## config.mk

```make
export PLATFORM = ihp-sg13g2
export DESIGN_NAME = ro_vn_extractor
export DESIGN_NICKNAME = d
export VERILOG_FILES = /design/src/rtl/ro_trng_pkg.sv /design/src/rtl/ro_byte_fifo.sv /design/src/rtl/ro_vn_extractor.sv
export SDC_FILE = /design/constraint.sdc
export NUM_CORES = 1
export LEC_CHECK = 0
export BUFFER_PORTS_ARGS = -buffer_cell sg13g2_buf_2
export CAP_MARGIN = 20
export CELL_PAD_IN_SITES_DETAIL_PLACEMENT = 1
export CELL_PAD_IN_SITES_GLOBAL_PLACEMENT = 1
export CORE_MARGIN = 20
export CORE_UTILIZATION = 40
export DETAILED_ROUTE_END_ITERATION = 8
export GPL_TIMING_DRIVEN = 0
export PLACE_DENSITY = 0.68
export SLEW_MARGIN = 20
export SYNTH_ARGS = -nofsm -noshare
export SYNTH_HDL_FRONTEND = slang
export SYNTH_SLANG_ARGS = --single-unit
```

## constraint.sdc

```tcl
create_clock -name clk -period 3.9 [get_ports clk]
set_clock_uncertainty 0.1 [all_clocks]
set_input_delay 0 -clock clk [delete_from_list [all_inputs] [get_ports clk]]
set_output_delay 0 -clock clk [all_outputs]
set_load 0.005 [all_outputs]
```

## src/rtl/ro_trng_pkg.sv

```systemverilog
// Shared constants and types for the ring-oscillator von Neumann extractor.
package ro_trng_pkg;
  localparam int BYTE_W         = 8;
  localparam int REP_W          = 8;
  localparam int REP_LIMIT_DEF  = 32;
  localparam int FIFO_DEPTH_DEF = 4;

  typedef enum logic {
    EMPTY      = 1'b0,
    HAVE_FIRST = 1'b1
  } pair_state_t;
endpackage

```

## src/rtl/ro_byte_fifo.sv

```systemverilog
// Small synchronous byte FIFO; the head is read straight from the storage registers.
module ro_byte_fifo #(
  parameter int DEPTH = 4,
  parameter int W     = 8
) (
  input  logic         clk,
  input  logic         rst_n,
  input  logic         push,
  input  logic [W-1:0] push_data,
  input  logic         pop,
  output logic [W-1:0] pop_data,
  output logic         full,
  output logic         empty
);
  localparam int AW = $clog2(DEPTH);

  logic [W-1:0]  mem [DEPTH];
  logic [AW-1:0] wr_ptr, rd_ptr;
  logic [AW:0]   count;
  logic          do_push, do_pop;

  assign full     = (count == (AW+1)'(DEPTH));
  assign empty    = (count == '0);
  // a push into a full FIFO is allowed when the head leaves on the same edge
  assign do_push  = push & (~full | pop);
  assign do_pop   = pop & ~empty;
  assign pop_data = mem[rd_ptr];

  always_ff @(posedge clk or negedge rst_n) begin
    if (!rst_n) begin
      for (int i = 0; i < DEPTH; i++) mem[i] <= '0;
      wr_ptr <= '0;
      rd_ptr <= '0;
      count  <= '0;
    end else begin
      if (do_push) begin
        mem[wr_ptr] <= push_data;
        wr_ptr      <= wr_ptr + 1'b1;
      end
      if (do_pop) rd_ptr <= rd_ptr + 1'b1;
      case ({do_push, do_pop})
        2'b10:   count <= count + 1'b1;
        2'b01:   count <= count - 1'b1;
        default: count <= count;
      endcase
    end
  end
endmodule

```

## src/rtl/ro_vn_extractor.sv

```systemverilog
// Von Neumann debiaser for a ring-oscillator raw bit stream, with repetition-count
// health monitor and an output byte FIFO.
module ro_vn_extractor
  import ro_trng_pkg::*;
#(
  parameter int REP_LIMIT  = REP_LIMIT_DEF,
  parameter int FIFO_DEPTH = FIFO_DEPTH_DEF
) (
  input  logic              clk,
  input  logic              rst_n,
  input  logic              raw_bit,
  input  logic              raw_valid,
  input  logic              en,
  input  logic              clear,
  output logic [BYTE_W-1:0] out_data,
  output logic              out_valid,
  input  logic              out_ready,
  output logic              health_fail,
  output logic              overflow
);
  localparam logic [REP_W-1:0] REP_MAX = REP_W'(REP_LIMIT);

  pair_state_t       state_q, state_d;
  logic              first_q;
  logic [BYTE_W-1:0] sreg_q;
  logic [2:0]        cnt_q;
  logic [REP_W-1:0]  rep_q, rep_next;
  logic              last_q;
  logic              armed_q;
  logic              health_q, ovf_q;

  logic accept, vn_valid, byte_done, pop, push, ovf_evt, trip;
  logic fifo_full, fifo_empty;

  // armed_q keeps the first edge after reset release from consuming a sample
  assign accept    = armed_q & en & raw_valid & ~clear;
  assign vn_valid  = accept && (state_q == HAVE_FIRST) && (first_q != raw_bit);
  assign byte_done = vn_valid && (cnt_q == 3'd7) && !health_q;
  assign pop       = out_valid & out_ready;
  assign push      = byte_done && (!fifo_full || pop);
  assign ovf_evt   = byte_done && fifo_full && !pop;
  assign trip      = accept && (rep_next == REP_MAX);

  always_comb begin
    rep_next = REP_W'(1);
    if (rep_q != '0 && raw_bit == last_q)
      rep_next = (rep_q >= REP_MAX) ? REP_MAX : rep_q + 1'b1;
  end

  always_comb begin
    state_d = state_q;
    if (clear || !en) begin
      state_d = EMPTY;
    end else if (accept) begin
      case (state_q)
        EMPTY:      state_d = HAVE_FIRST;
        HAVE_FIRST: state_d = EMPTY;
        default:    state_d = EMPTY;
      endcase
    end
  end

  always_ff @(posedge clk or negedge rst_n) begin
    if (!rst_n) begin
      state_q  <= EMPTY;
      first_q  <= 1'b0;
      sreg_q   <= '0;
      cnt_q    <= '0;
      rep_q    <= '0;
      last_q   <= 1'b0;
      armed_q  <= 1'b0;
      health_q <= 1'b0;
      ovf_q    <= 1'b0;
    end else begin
      state_q <= state_d;
      armed_q <= 1'b1;
      if (accept && state_q == EMPTY) first_q <= raw_bit;

      if (clear || !en || health_q) begin
        sreg_q <= '0;
        cnt_q  <= '0;
      end else if (vn_valid) begin
        sreg_q <= {sreg_q[BYTE_W-2:0], first_q};
        cnt_q  <= cnt_q + 3'd1;
      end

      if (clear) begin
        rep_q <= '0;
      end else if (accept) begin
        rep_q  <= rep_next;
        last_q <= raw_bit;
      end

      if (clear)     health_q <= 1'b0;
      else if (trip) health_q <= 1'b1;

      if (clear)        ovf_q <= 1'b0;
      else if (ovf_evt) ovf_q <= 1'b1;
    end
  end

  ro_byte_fifo #(.DEPTH(FIFO_DEPTH), .W(BYTE_W)) u_fifo (
    .clk       (clk),
    .rst_n     (rst_n),
    .push      (push),
    .push_data ({sreg_q[BYTE_W-2:0], first_q}),
    .pop       (pop),
    .pop_data  (out_data),
    .full      (fifo_full),
    .empty     (fifo_empty)
  );

  assign out_valid   = ~fifo_empty;
  assign health_fail = health_q;
  assign overflow    = ovf_q;
endmodule
```

## ihp-sg13g2_excerpts/config.mk

```make
# Some lines of ihp-sg13g2/config.mk
# The design's config.mk overrides what is set with ?=.
export DONT_USE_CELLS += \
sg13g2_lgcp_1 \
sg13g2_sighold \
sg13g2_slgcp_1 \
sg13g2_dfrbp_2
export IO_PLACER_V ?= Metal2
export IO_PLACER_H ?= Metal3
export MIN_ROUTING_LAYER    ?= Metal2
export MAX_ROUTING_LAYER    ?= Metal5
```

## ihp-sg13g2_excerpts/tech.lef

```lef
# Some lines of ihp-sg13g2/lef/sg13g2_tech.lef
LAYER Metal2
  TYPE ROUTING ;
  DIRECTION VERTICAL ;
  PITCH 0.48 ;
  WIDTH 0.20 ;
END Metal2
LAYER Metal3
  TYPE ROUTING ;
  DIRECTION HORIZONTAL ;
  PITCH 0.42 ;
  WIDTH 0.20 ;
END Metal3
LAYER Metal4
  TYPE ROUTING ;
  DIRECTION VERTICAL ;
  PITCH 0.48 ;
  WIDTH 0.20 ;
END Metal4
LAYER Metal5
  TYPE ROUTING ;
  DIRECTION HORIZONTAL ;
  PITCH 0.42 ;
  WIDTH 0.20 ;
END Metal5
# Some lines of ihp-sg13g2/lef/sg13g2_stdcell.lef
SITE CoreSite
  CLASS CORE ;
  SIZE 0.48 BY 3.78 ;
END CoreSite
```

## ihp-sg13g2_excerpts/setRC.tcl

```tcl
# Some lines of ihp-sg13g2/setRC.tcl
# Resistance in kohm and capacitance in pF, per um of wire. Final timing uses extracted values instead.
set_layer_rc -layer Metal2 -resistance 2.53519E-03 -capacitance 1.69121E-04
set_layer_rc -layer Metal3 -resistance 1.54329E-03 -capacitance 1.82832E-04
set_layer_rc -layer Metal4 -resistance 6.31424E-04 -capacitance 1.66454E-04
set_layer_rc -layer Metal5 -resistance 6.84051E-04 -capacitance 8.57431E-05
set_wire_rc -signal -resistance 2.07259E-03 -capacitance 1.73072E-04
set_wire_rc -clock -resistance 2.48603E-03 -capacitance 1.44812E-04
```

## ihp-sg13g2_excerpts/cells.lib

```liberty
/* Excerpt of the cell library that the flow read, with its values unchanged. It holds, for a
   selection of cell families, the type with the most instances after synthesis (run 1). Some cells
   of the worst setup path after layout (run 1) are included. Delay tables are given for some arcs
   of that path. Of an arc's conditions, only those that set its delay on the path are kept. Further
   tables are examples, with their first few index points only. Other cells, attributes and tables
   are omitted. */
/* ihp-sg13g2/lib/sg13g2_stdcell_typ_1p20V_25C.lib */
library (sg13g2_stdcell_typ_1p20V_25C) {
  delay_model : table_lookup;
  capacitive_load_unit (1,pf);
  leakage_power_unit : "1pW";
  time_unit : "1ns";
  voltage_unit : "1V";
  input_threshold_pct_fall : 50;
  input_threshold_pct_rise : 50;
  nom_temperature : 25;
  nom_voltage : 1.2;
  output_threshold_pct_fall : 50;
  output_threshold_pct_rise : 50;
  slew_lower_threshold_pct_fall : 20;
  slew_lower_threshold_pct_rise : 20;
  slew_upper_threshold_pct_fall : 80;
  slew_upper_threshold_pct_rise : 80;
  operating_conditions (sg13g2_stdcell_typ_1p20V_25C) {
    process : 1;
    temperature : 25;
    voltage : 1.2;
  }
  power_lut_template (POWER_7x7ds1) {
    variable_1 : input_transition_time;
    variable_2 : total_output_net_capacitance;
  }
  lu_table_template (TIMING_DELAY_7x7ds1) {
    variable_1 : input_net_transition;
    variable_2 : total_output_net_capacitance;
  }
  power_lut_template (passive_POWER_7x1ds1) {
    variable_1 : input_transition_time;
  }
  cell (sg13g2_buf_1) {
    area : 7.2576;
    pin (X) {
      direction : "output";
      function : "A";
      timing () {
        related_pin : "A";
        timing_sense : positive_unate;
        timing_type : combinational;
        cell_fall (TIMING_DELAY_7x7ds1) {
          index_1 ("0.0186, 0.0966, 0.174, 0.3294, 0.6408, 1.263, 2.5074");
          index_2 ("0.001, 0.0234, 0.039, 0.0648, 0.108, 0.18, 0.3");
          values ( \
            "0.0526983, 0.107891, 0.142774, 0.200168, 0.296146, 0.455843, 0.722237", \
            "0.0854813, 0.142136, 0.177085, 0.234525, 0.330515, 0.491617, 0.756459", \
            "0.105421, 0.163464, 0.198522, 0.256115, 0.352066, 0.511884, 0.778005", \
            "0.132725, 0.194589, 0.229552, 0.287209, 0.383192, 0.54323, 0.809102", \
            "0.16867, 0.237272, 0.27227, 0.32979, 0.425438, 0.585066, 0.851331", \
            "0.212305, 0.292907, 0.329177, 0.387075, 0.482603, 0.641712, 0.908017", \
            "0.262584, 0.362418, 0.402889, 0.463657, 0.559591, 0.719389, 0.985341" \
          );
        }
      }
    }
    pin (A) {
      direction : "input";
      capacitance : 0.00226339;
    }
  }
  cell (sg13g2_dfrbpq_1) {
    area : 48.9888;
    cell_leakage_power : 510.516;
    pin (Q) {
      direction : "output";
      function : "IQ";
    }
    pin (CLK) {
      direction : "input";
      capacitance : 0.00276968;
      internal_power () {
        rise_power (passive_POWER_7x1ds1) {
          index_1 ("0.0186, 0.0966, 0.174");
          values ( \
            "0.0110468, 0.0106605, 0.0106869" \
          );
        }
      }
    }
    pin (D) {
      direction : "input";
      capacitance : 0.00141962;
    }
    pin (RESET_B) {
      direction : "input";
      capacitance : 0.00508666;
    }
    ff (IQ,IQN) {
      clear : "RESET_B'";
      clocked_on : "CLK";
      next_state : "D";
    }
  }
  cell (sg13g2_mux2_1) {
    area : 18.144;
    cell_leakage_power : 246.339;
    pin (X) {
      direction : "output";
      function : "(!S*A0)+(S*A1)";
      timing () {
        related_pin : "S";
        timing_sense : negative_unate;
        timing_type : combinational;
        when : "(A0 * !A1)";
        cell_fall (TIMING_DELAY_7x7ds1) {
          index_1 ("0.0186, 0.0966, 0.174, 0.3294, 0.6408, 1.263, 2.5074");
          index_2 ("0.001, 0.0234, 0.039, 0.0648, 0.108, 0.18, 0.3");
          values ( \
            "0.138607, 0.204684, 0.240811, 0.299048, 0.395457, 0.555442, 0.821987", \
            "0.171992, 0.237997, 0.274246, 0.332492, 0.428918, 0.58914, 0.855724", \
            "0.193266, 0.259153, 0.295551, 0.353757, 0.450214, 0.610351, 0.876965", \
            "0.223782, 0.289763, 0.326061, 0.384371, 0.480781, 0.640974, 0.90745", \
            "0.268417, 0.334422, 0.370815, 0.429111, 0.525507, 0.685743, 0.952196", \
            "0.330238, 0.396961, 0.433315, 0.491585, 0.588106, 0.748273, 1.01484", \
            "0.412935, 0.481315, 0.517845, 0.576458, 0.672935, 0.833431, 1.0999" \
          );
        }
      }
      internal_power () {
        related_pin : "S";
        rise_power (POWER_7x7ds1) {
          index_1 ("0.0186, 0.0966");
          index_2 ("0.001, 0.0234");
          values ( \
            "0.00907677, 0.00945737", \
            "0.00898543, 0.00934673" \
          );
        }
      }
    }
    pin (A0) {
      direction : "input";
      capacitance : 0.00278055;
    }
    pin (A1) {
      direction : "input";
      capacitance : 0.00288461;
    }
    pin (S) {
      direction : "input";
      capacitance : 0.00505031;
    }
  }
  cell (sg13g2_nand2_1) {
    area : 7.2576;
    cell_leakage_power : 81.2456;
    pin (Y) {
      direction : "output";
      function : "!(A*B)";
    }
    pin (A) {
      direction : "input";
      capacitance : 0.00288593;
    }
    pin (B) {
      direction : "input";
      capacitance : 0.00297812;
    }
  }
  cell (sg13g2_nor2_1) {
    area : 7.2576;
    cell_leakage_power : 82.9235;
    pin (Y) {
      direction : "output";
      function : "!(A+B)";
    }
    pin (A) {
      direction : "input";
      capacitance : 0.00304068;
    }
    pin (B) {
      direction : "input";
      capacitance : 0.00291906;
    }
  }
  cell (sg13g2_nor4_2) {
    area : 21.7728;
    pin (Y) {
      direction : "output";
      function : "!(A+B+C+D)";
      timing () {
        related_pin : "A";
        timing_sense : negative_unate;
        timing_type : combinational;
        cell_rise (TIMING_DELAY_7x7ds1) {
          index_1 ("0.0186, 0.0966, 0.174, 0.3294, 0.6408, 1.263, 2.5074");
          index_2 ("0.001, 0.0468, 0.078, 0.1296, 0.216, 0.36, 0.6");
          values ( \
            "0.111204, 0.386114, 0.570494, 0.875226, 1.38517, 2.23498, 3.65122", \
            "0.13666, 0.41212, 0.597162, 0.9026, 1.41326, 2.26325, 3.67965", \
            "0.153314, 0.431654, 0.616906, 0.92241, 1.43355, 2.28362, 3.69974", \
            "0.175937, 0.465974, 0.651832, 0.95763, 1.47227, 2.31937, 3.73643", \
            "0.202236, 0.523651, 0.715443, 1.02435, 1.53574, 2.3867, 3.80406", \
            "0.226634, 0.61119, 0.819002, 1.14323, 1.66535, 2.51877, 3.93516", \
            "0.251214, 0.738489, 0.981652, 1.3404, 1.89618, 2.77534, 4.20275" \
          );
        }
      }
    }
    pin (A) {
      direction : "input";
      capacitance : 0.00575888;
    }
    pin (B) {
      direction : "input";
      capacitance : 0.00571716;
    }
    pin (C) {
      direction : "input";
      capacitance : 0.00567206;
    }
    pin (D) {
      direction : "input";
      capacitance : 0.00553397;
    }
  }
}
```

The excerpt's cells in the synthesized netlist (run 1).
Cells by type: dfrbpq_1 (number 61, area 2988.3 um^2); mux2_1 (number 36, area 653.2 um^2); nand2_1 (number 21, area 152.4 um^2); nor2_1 (number 18, area 130.6 um^2); buf_1 (number 4, area 29.0 um^2); nor4_2 (number 2, area 43.5 um^2); types not in the excerpt (29) (number 96, area 1230.0 um^2); all cells (number 238, area 5227.2 um^2).

Slew, load and delay along the final worst setup path (run 1). With extracted wires. A load is pins plus wire; the timer also models wire resistance, so a delay can differ from the table's value at that load.

Path type: input to register. Arrival at the input port: 0.0000 ns.

Arcs: dlygate4sd3_1 (pins A -> X, edges fall -> fall, input wire delay 0.0000 ns, input slew 0.0000 ns, fanout 1, load 0.0034 pF, arc delay 0.3569 ns, arrival at the output 0.3569 ns); buf_2 (pins A -> X, edges fall -> fall, input wire delay 0.0000 ns, input slew 0.0379 ns, fanout 2, load 0.0100 pF, arc delay 0.0821 ns, arrival at the output 0.4390 ns); buf_1 (pins A -> X, edges fall -> fall, input wire delay 0.0001 ns, input slew 0.0284 ns, fanout 8, load 0.0390 pF, arc delay 0.1468 ns, arrival at the output 0.5859 ns); nand2b_2 (pins A_N -> Y, edges fall -> fall, input wire delay 0.0003 ns, input slew 0.1255 ns, fanout 1, load 0.0090 pF, arc delay 0.1505 ns, arrival at the output 0.7367 ns); buf_8 (pins A -> X, edges fall -> fall, input wire delay 0.0000 ns, input slew 0.0428 ns, fanout 3, load 0.0135 pF, arc delay 0.0790 ns, arrival at the output 0.8157 ns); buf_1 (pins A -> X, edges fall -> fall, input wire delay 0.0001 ns, input slew 0.0214 ns, fanout 8, load 0.0417 pF, arc delay 0.1496 ns, arrival at the output 0.9654 ns); nor4_2 (pins A -> Y, edges fall -> rise, input wire delay 0.0004 ns, input slew 0.1338 ns, fanout 3, load 0.0145 pF, arc delay 0.2263 ns, arrival at the output 1.1921 ns); nand3b_1 (pins C -> Y, edges rise -> fall, input wire delay 0.0002 ns, input slew 0.1805 ns, fanout 2, load 0.0129 pF, arc delay 0.1836 ns, arrival at the output 1.3759 ns); nor3_2 (pins C -> Y, edges fall -> rise, input wire delay 0.0001 ns, input slew 0.1376 ns, fanout 8, load 0.0659 pF, arc delay 0.3824 ns, arrival at the output 1.7585 ns); mux2_1 (pins S -> X, edges rise -> fall, input wire delay 0.0011 ns, input slew 0.4332 ns, fanout 1, load 0.0032 pF, arc delay 0.2453 ns, arrival at the output 2.0048 ns).

Data arrival time: 2.0049 ns. Data required time: 4.0092 ns. Slack: 2.0044 ns.

==> results.py, run 1 <==
metrics = {
    "logic_synthesis": {
        "synthTopCellsByArea": "dfrbpq_1 57%, mux2_1 12%, mux4_1 5.8%",
        "syn_area_per_cell_um2": 22.0,
        "syn_nets": 245,
        "synthCells": 238,
        "netlist.area_leader.share_pct": 57.2,
        "synth_area_um2": 5230,
        "synth_cell_types": 35,
        "ys.flop_type": "dfrbpq_1",
        "yosys.area.top_type": "dfrbpq_1",
        "yosysMostFrequentCell": "dfrbpq_1",
        "synth_common_cells": "61 x dfrbpq_1, 36 x mux2_1, 21 x nand2_1",
        "yosysWarnings": 1,
        "yosys_register_bits": 61,
        "yosysSeqAreaShare_pct": 57.2,
    },
    "clock_network": {
        "root_buffer": "buf_4",
        "hold_buffers": 6,
        "path_clk_slew_ps": 30,
        "clk_latency_ps": 330,
        "cts_setup_buffers": 0,
        "clockBufferDepth": 2,
        "cts_htree_levels": 4,
        "cts_resized": 0,
        "cts_tree": "done",
        "clock-sinks": 61,
        "cts_made_buffers": 17,
    },
    "status": {
        "run_status": "finished with violations",
        "failed_checks": "max-fanout violations",
    },
    "floorplanning": {
        "initial_core_util_pct": 41.9,
        "core_um2": 12500,
        "dieArea_um2": 23800,
        "fp-row-count": 29,
        "tapcell.inserted": 0,
        "ios": 18,
        "die_h_um": 154,
        "fp.dieW_um": 154,
    },
    "timing": {
        "hold_viol": 0,
        "slew-limit-headroom_pct": 82.7,
        "slew_viol_final": 0,
        "finalSetupViolations": 0,
        "fin_crit_sh_pct": 48.6,
        "drv_fanout": 1,
        "final.min_clock_period_ps": 1900,
        "whs_ps": 22.3,
        "setup_tns_ps": 0,
        "tightest_slew_ps": 433,
        "rsz0062_at_grt": "false",
        "max_freq_mhz": 528,
    },
    "route": {
        "route.detailed.drc": 0,
        "dr.pass1.iters": 3,
        "wirelength_um": 8610,
        "post_drt_wl_per_cell_um": 28.5,
        "routed-wl-metal4_um": 8,
        "vias": 1909,
        "drtIter0Drc": 70,
        "wl_metal3_um": 3780,
        "vias_per_cell": 6.32,
        "postRouteAntennaNets": 0,
        "wl_metal2_um": 4820,
    },
    "layout": {
        "areaGrowthSynthToFinish_pct": 15.6,
        "nFillCells": 780,
        "postLayoutCoreUtil_pct": 48.4,
        "final_nets": 308,
        "drive_gt1_share_pct": 15.2,
        "antenna_cells": 0,
    },
    "setup_path": {
        "startpoint_type": "primary input",
        "r2r_start": "armed_q$_DFF_PN0_",
        "path_class": "in2reg",
        "crit_arrival_ps": 2000,
        "ff2ff_setup_slack_ps": 2240,
        "r2r-end": "u_fifo.mem[17]$_DFFE_PN0P_",
        "ff2ff_path_depth": 6,
        "end_kind": "flop",
        "cp_data_required_time_ps": 4010,
        "worstPathMaxFanout": 8,
    },
    "worst_hold_path": {
        "min_from": "raw_valid",
        "hp-class": "in2reg",
        "min_to": "state_q$_DFFE_PN0P_",
        "min_path_cells": 5,
    },
    "place": {
        "port_buffers": 17,
        "hpwl_um": 6110,
        "gp_congestion": 0.474,
    },
    "global_route": {
        "grt_usage_pct": 5.26,
        "grt_max_degree": 17,
        "grt_pass1_wl_um": 13900,
        "grt_pass1_vias": 2119,
        "grt_overflow": 0,
        "antenna_found_initial": 0,
    },
    "power_and_ir_drop": {
        "p_leak_uw": 0.415,
        "p_total_uw": 1540,
        "power.density_nw_per_um2": 256,
        "ir_drop_mv": 2.73,
    },
    "flow_run": {
        "maxCapViolCount": 0,
    },
}
-- layer usage --
metal	GRT usage (%)	up-vias	part of all wire (%)
Metal5	0	-	0
Metal4	0	0	0.093
Metal3	8.33	2	44
Metal2	13.3	874	56
Metal1	-	1033	-
-- cells by family after synthesis --
group           count (synthesis)  synth area share [%]
compound gates                 24                  4.44
xor+xnor                        9                  2.50
buf+inv                        13                  1.98
flops                          61                  57.2
mux                            44                  18.3
other cells                     1                 0.139
simple gates                   86                  15.4
-- area by class of cell --
class | count | area [µm²] | share of cell area [%]
Timing Repair Buffer | 44 | 405 | 6.70
Clock inverter | 3 | 16.3 | 0.270
Clock buffer | 17 | 392 | 6.49
Multi-Input combinational cell | 163 | 2130 | 35.2
Buffer | 7 | 70.8 | 1.17
Tie cell | 1 | 7.26 | 0.120
Inverter | 6 | 32.7 | 0.541
Sequential cell | 61 | 2990 | 49.5
-- report_power, final --
group | total, µW | switching (µW) | internal (µW)
registers | 877 | 7.46 | 870
logic | 180 | 65.0 | 115
clock network | 486 | 175 | 311
-- flip-flops by register name, indices dropped and copies added, names as in the netlist --
| register | flops |
|---|---|
| u_fifo.count | 3 |
| u_fifo.wr_ptr | 2 |
| overflow | 1 |
| state_q | 1 |
| armed_q | 1 |
| health_fail | 1 |
| sreg_q | 7 |
| rep_q | 6 |
| u_fifo.rd_ptr | 2 |
| last_q | 1 |
| u_fifo.mem | 32 |
| cnt_q | 3 |
| first_q | 1 |
-- layout by cell type, fill, tap and decap left out --
| master | netlist | layout |
|---|---|---|
| nor3_2 | 3 | 3 |
| a221oi_1 | 1 | 1 |
| a21o_1 | 1 | 1 |
| or2_1 | 2 | 2 |
| nor2b_1 | 3 | 3 |
| nand2b_1 | 5 | 5 |
| or3_1 | 2 | 2 |
| and3_1 | 1 | 1 |
| nand2b_2 | 1 | 1 |
| nor2_1 | 18 | 18 |
| nand3_1 | 4 | 4 |
| dlygate4sd3_1 | 0 | 6 |
| buf_1 | 4 | 25 |
| a21oi_1 | 14 | 14 |
| nor4_2 | 2 | 2 |
| o21ai_1 | 5 | 5 |
| and2_1 | 4 | 4 |
| tiehi | 1 | 1 |
| buf_8 | 1 | 17 |
| nand4_1 | 1 | 1 |
| a22oi_1 | 3 | 3 |
| nand2_2 | 2 | 2 |
| mux4_1 | 8 | 8 |
| buf_4 | 0 | 1 |
| mux2_1 | 36 | 36 |
| xnor2_1 | 6 | 6 |
| nor3_1 | 8 | 8 |
| xor2_1 | 3 | 3 |
| and4_1 | 2 | 2 |
| dfrbpq_1 | 61 | 61 |
| nor4_1 | 4 | 4 |
| nand3b_1 | 1 | 1 |
| inv_1 | 6 | 9 |
| nor2_2 | 1 | 1 |
| buf_2 | 2 | 19 |
| nand2_1 | 21 | 21 |
| or4_1 | 1 | 1 |
-- critical path, cell delays in order --
cell and delay, ps:
dlygate4sd3_1 360, buf_2 80, buf_1 150, nand2b_2 150
buf_8 80, buf_1 150, nor4_2 230, nand3b_1 180
nor3_2 380, mux2_1 250
-- how the worst max path moves through the flow --
stage	endpoint	start	depth (start not counted)	slack [ps]
global route	u_fifo.mem[26]$_DFFE_PN0P_	clear	10	1890
floorplan	u_fifo.mem[16]$_DFFE_PN0P_	armed_q$_DFF_PN0_	5	2590
finish	u_fifo.mem[17]$_DFFE_PN0P_	clear	10	2000
global placement	u_fifo.mem[19]$_DFFE_PN0P_	armed_q$_DFF_PN0_	5	2320
detailed placement	u_fifo.mem[26]$_DFFE_PN0P_	clear	9	2010
CTS	u_fifo.mem[17]$_DFFE_PN0P_	clear	10	1990
-- per-stage QoR --
stage	setup WS [ps]	instances	instance area, µm²
after CTS	1990	302	6040
final	2000	302	6040
after detailed placement	2010	276	5530
after global routing	1890	302	6040
after floorplan	2590	238	5230
after global placement	2320	255	5380
Note: power is estimated with default switching activity, not from simulation.
==> inputs of run 2 (changes only) <==
--- a/config.mk
+++ b/config.mk
@@ -13,7 +13,7 @@
 export CORE_UTILIZATION = 40
 export DETAILED_ROUTE_END_ITERATION = 8
 export GPL_TIMING_DRIVEN = 0
-export PLACE_DENSITY = 0.68
+export PLACE_DENSITY = 0.7
 export SLEW_MARGIN = 20
 export SYNTH_ARGS = -nofsm -noshare
 export SYNTH_HDL_FRONTEND = slang
==> constraint.sdc (replaced) <==
create_clock -name clk -period 1.7 [get_ports clk]
set_clock_uncertainty 0.1 [all_clocks]
set_input_delay 0 -clock clk [delete_from_list [all_inputs] [get_ports clk]]
set_output_delay 0 -clock clk [all_outputs]
set_load 0.005 [all_outputs]
==> run 2 against run 1 <==
Compared with the run above:
- the flow still finishes with violations (max-fanout violations)
- sequential cell count is the same
- sequential power grew 130%
- utilization is 0.32 points higher
- first-iteration DRC count fell by 5.7%
- critical path depth is 3 lower
- sequential share of layout area down 0.32 points
- highest routed layer unchanged
==> results.py, run 2 (synthesis gave the netlist of run 1 again) <==
metrics = {
    "status": {
        "run_status": "finished with violations",
        "failed_checks": "max-fanout violations",
    },
    "clock_network": {
        "clock-sinks": 61,
        "clockBufferDepth": 2,
        "cts_tree": "done",
        "path_clk_slew_ps": 30,
        "cts_made_buffers": 17,
        "cts_resized": 0,
        "cts_htree_levels": 4,
        "clk_latency_ps": 330,
        "root_buffer": "buf_4",
    },
    "global_route": {
        "grt_max_degree": 17,
        "grt_usage_pct": 5.43,
        "grt_pass1_wl_um": 14300,
        "antenna_found_initial": 0,
        "grt_pass1_vias": 2119,
        "grt_overflow": 0,
    },
    "setup_path": {
        "crit_arrival_ps": 1680,
        "end_kind": "flop",
        "cp_cell_sequence": "nand2_2, buf_1, or4_1, nor3_2, and3_1, buf_2, mux2_1",
        "worstPathMaxFanout": 8,
        "cp_data_required_time_ps": 1810,
        "crit_path_max_incr_delay_ps": 280,
        "startpoint_type": "flop",
        "path_class": "reg2reg",
        "crit_slowest_cell": "or4_1",
    },
    "timing": {
        "drv_fanout": 1,
        "tightest_slew_ps": 418,
        "final.min_clock_period_ps": 1560,
        "fin_crit_sh_pct": 91.9,
        "finalSetupViolations": 0,
        "slew-limit-headroom_pct": 83.3,
        "slew_viol_final": 0,
        "max_freq_mhz": 640,
        "rsz0062_at_grt": "false",
        "hold_viol": 0,
    },
    "floorplanning": {
        "tapcell.inserted": 0,
        "dieArea_um2": 23800,
        "core_um2": 12500,
        "fp-row-count": 29,
        "die_h_um": 154,
        "ios": 18,
        "initial_core_util_pct": 41.9,
        "fp.dieW_um": 154,
    },
    "power_and_ir_drop": {
        "ir_drop_mv": 3.18,
        "intPower_uw": 2970,
        "comb_power_share_pct": 11.6,
        "power_frac_seq_pct": 56.8,
        "power.density_nw_per_um2": 583,
        "p_switching_uw": 574,
        "p_sw_share_pct": 16.2,
        "pwr-share-clk_pct": 31.6,
        "p_leak_uw": 0.409,
        "p_total_uw": 3550,
    },
    "route": {
        "dr.pass1.iters": 4,
        "post_drt_wl_per_cell_um": 29.0,
        "postRouteAntennaNets": 0,
        "route.detailed.drc": 0,
        "drtIter0Drc": 66,
        "vias": 1949,
        "wirelength_um": 8800,
        "vias_per_cell": 6.43,
    },
    "layout": {
        "final_nets": 309,
        "drive_gt1_share_pct": 15.8,
        "postLayoutCoreUtil_pct": 48.8,
        "final_cell_mix": "61 x dfrbpq_1, 36 x mux2_1, 24 x buf_1",
        "largest_reg_flops": 32,
        "areaGrowthSynthToFinish_pct": 16.3,
        "antenna_cells": 0,
        "final_common_cell": "dfrbpq_1",
        "largest_register": "u_fifo.mem",
        "top_regs": "u_fifo.mem: 32 flops, sreg_q: 7 flops, rep_q: 6 flops",
    },
    "place": {
        "hpwl_um": 6270,
        "port_buffers": 17,
        "gp_congestion": 0.473,
    },
    "worst_hold_path": {
        "hp-class": "in2reg",
    },
    "flow_run": {
        "maxCapViolCount": 0,
    },
}
## run 2: cell types whose count changed in the layout (fill, tap and decap cells not counted)
cell / delta
buf_1: -1
buf_8: +2
## run 2: metrics by stage
stage / instance area [µm²] / hold slack, ps / setup slack [ps] / instances / setup TNS, ps
after floorplan: 5230 / -47.3 / 387 / 238 / 0
after global placement: 5380 / 100 / 103 / 255 / 0
after detailed placement: 5530 / 38.6 / -234 / 275 / -3900
after CTS: 6080 / 14.9 / 128 / 303 / 0
after global routing: 6080 / 36.0 / 33.8 / 303 / 0
final: 6080 / 9.29 / 138 / 303 / 0
## run 2: area by class of cell
| class | count | area (µm²) |
|---|---|---|
| clock buffers | 17 | 392 |
| inverters | 6 | 32.7 |
| fillers | 784 | 6390 |
| plain buffers | 7 | 70.8 |
| multi-input cells | 163 | 2130 |
| tie cells | 1 | 7.26 |
| repair buffers | 45 | 445 |
| flip-flops and latches | 61 | 2990 |
| clock inverters | 3 | 16.3 |
## run 2: final timing paths
path | end | from | slack (ps) | depth (start not counted)
worst min-delay path | state_q$_DFFE_PN0P_ | raw_valid | 9 | 5
min in group asynchronous | u_fifo.mem[9]$_DFFE_PN0P_ | rst_n | 250 | 3
worst max register to register | u_fifo.mem[11]$_DFFE_PN0P_ | armed_q$_DFF_PN0_ | 140 | 7
worst min register to register | overflow$_DFFE_PN0P_ | overflow$_DFFE_PN0P_ | 180 | 2
max in group asynchronous | u_fifo.mem[15]$_DFFE_PN0P_ | rst_n | 820 | 4
worst max-delay path | u_fifo.mem[11]$_DFFE_PN0P_ | armed_q$_DFF_PN0_ | 140 | 7
## run 2: repair_timing
action	in CTS	in global routing
endpoints found under the hold margin	20	0
setup buffers	2	0
hold buffers	6	0
endpoints found under the setup margin	9	0
## run 2: power by group through the flow
stage	sequential, µW	clock (µW)	combinational, µW
2_1_floorplan	2030	0	319
6_report	2010	1120	413
3_3_place_gp	2040	0	386
4_1_cts	2010	1140	418
5_1_grt	2010	1210	435
3_5_place_dp	2030	0	410
## run 2: critical path, delay by kind of cell, from the launching register on
kind | cells | cell delay, ps
and+or+nand+nor | 4 | 650
buffers and inverters | 2 | 330
muxes | 1 | 190
DFF | 1 | 180
## run 2: metal layers
| layer | GRT usage [%] | wire (µm) |
|---|---|---|
| Metal2 | 13.9 | 4950 |
| Metal3 | 8.47 | 3780 |
| Metal4 | 0 | 70 |
| Metal5 | 0 | 0 |
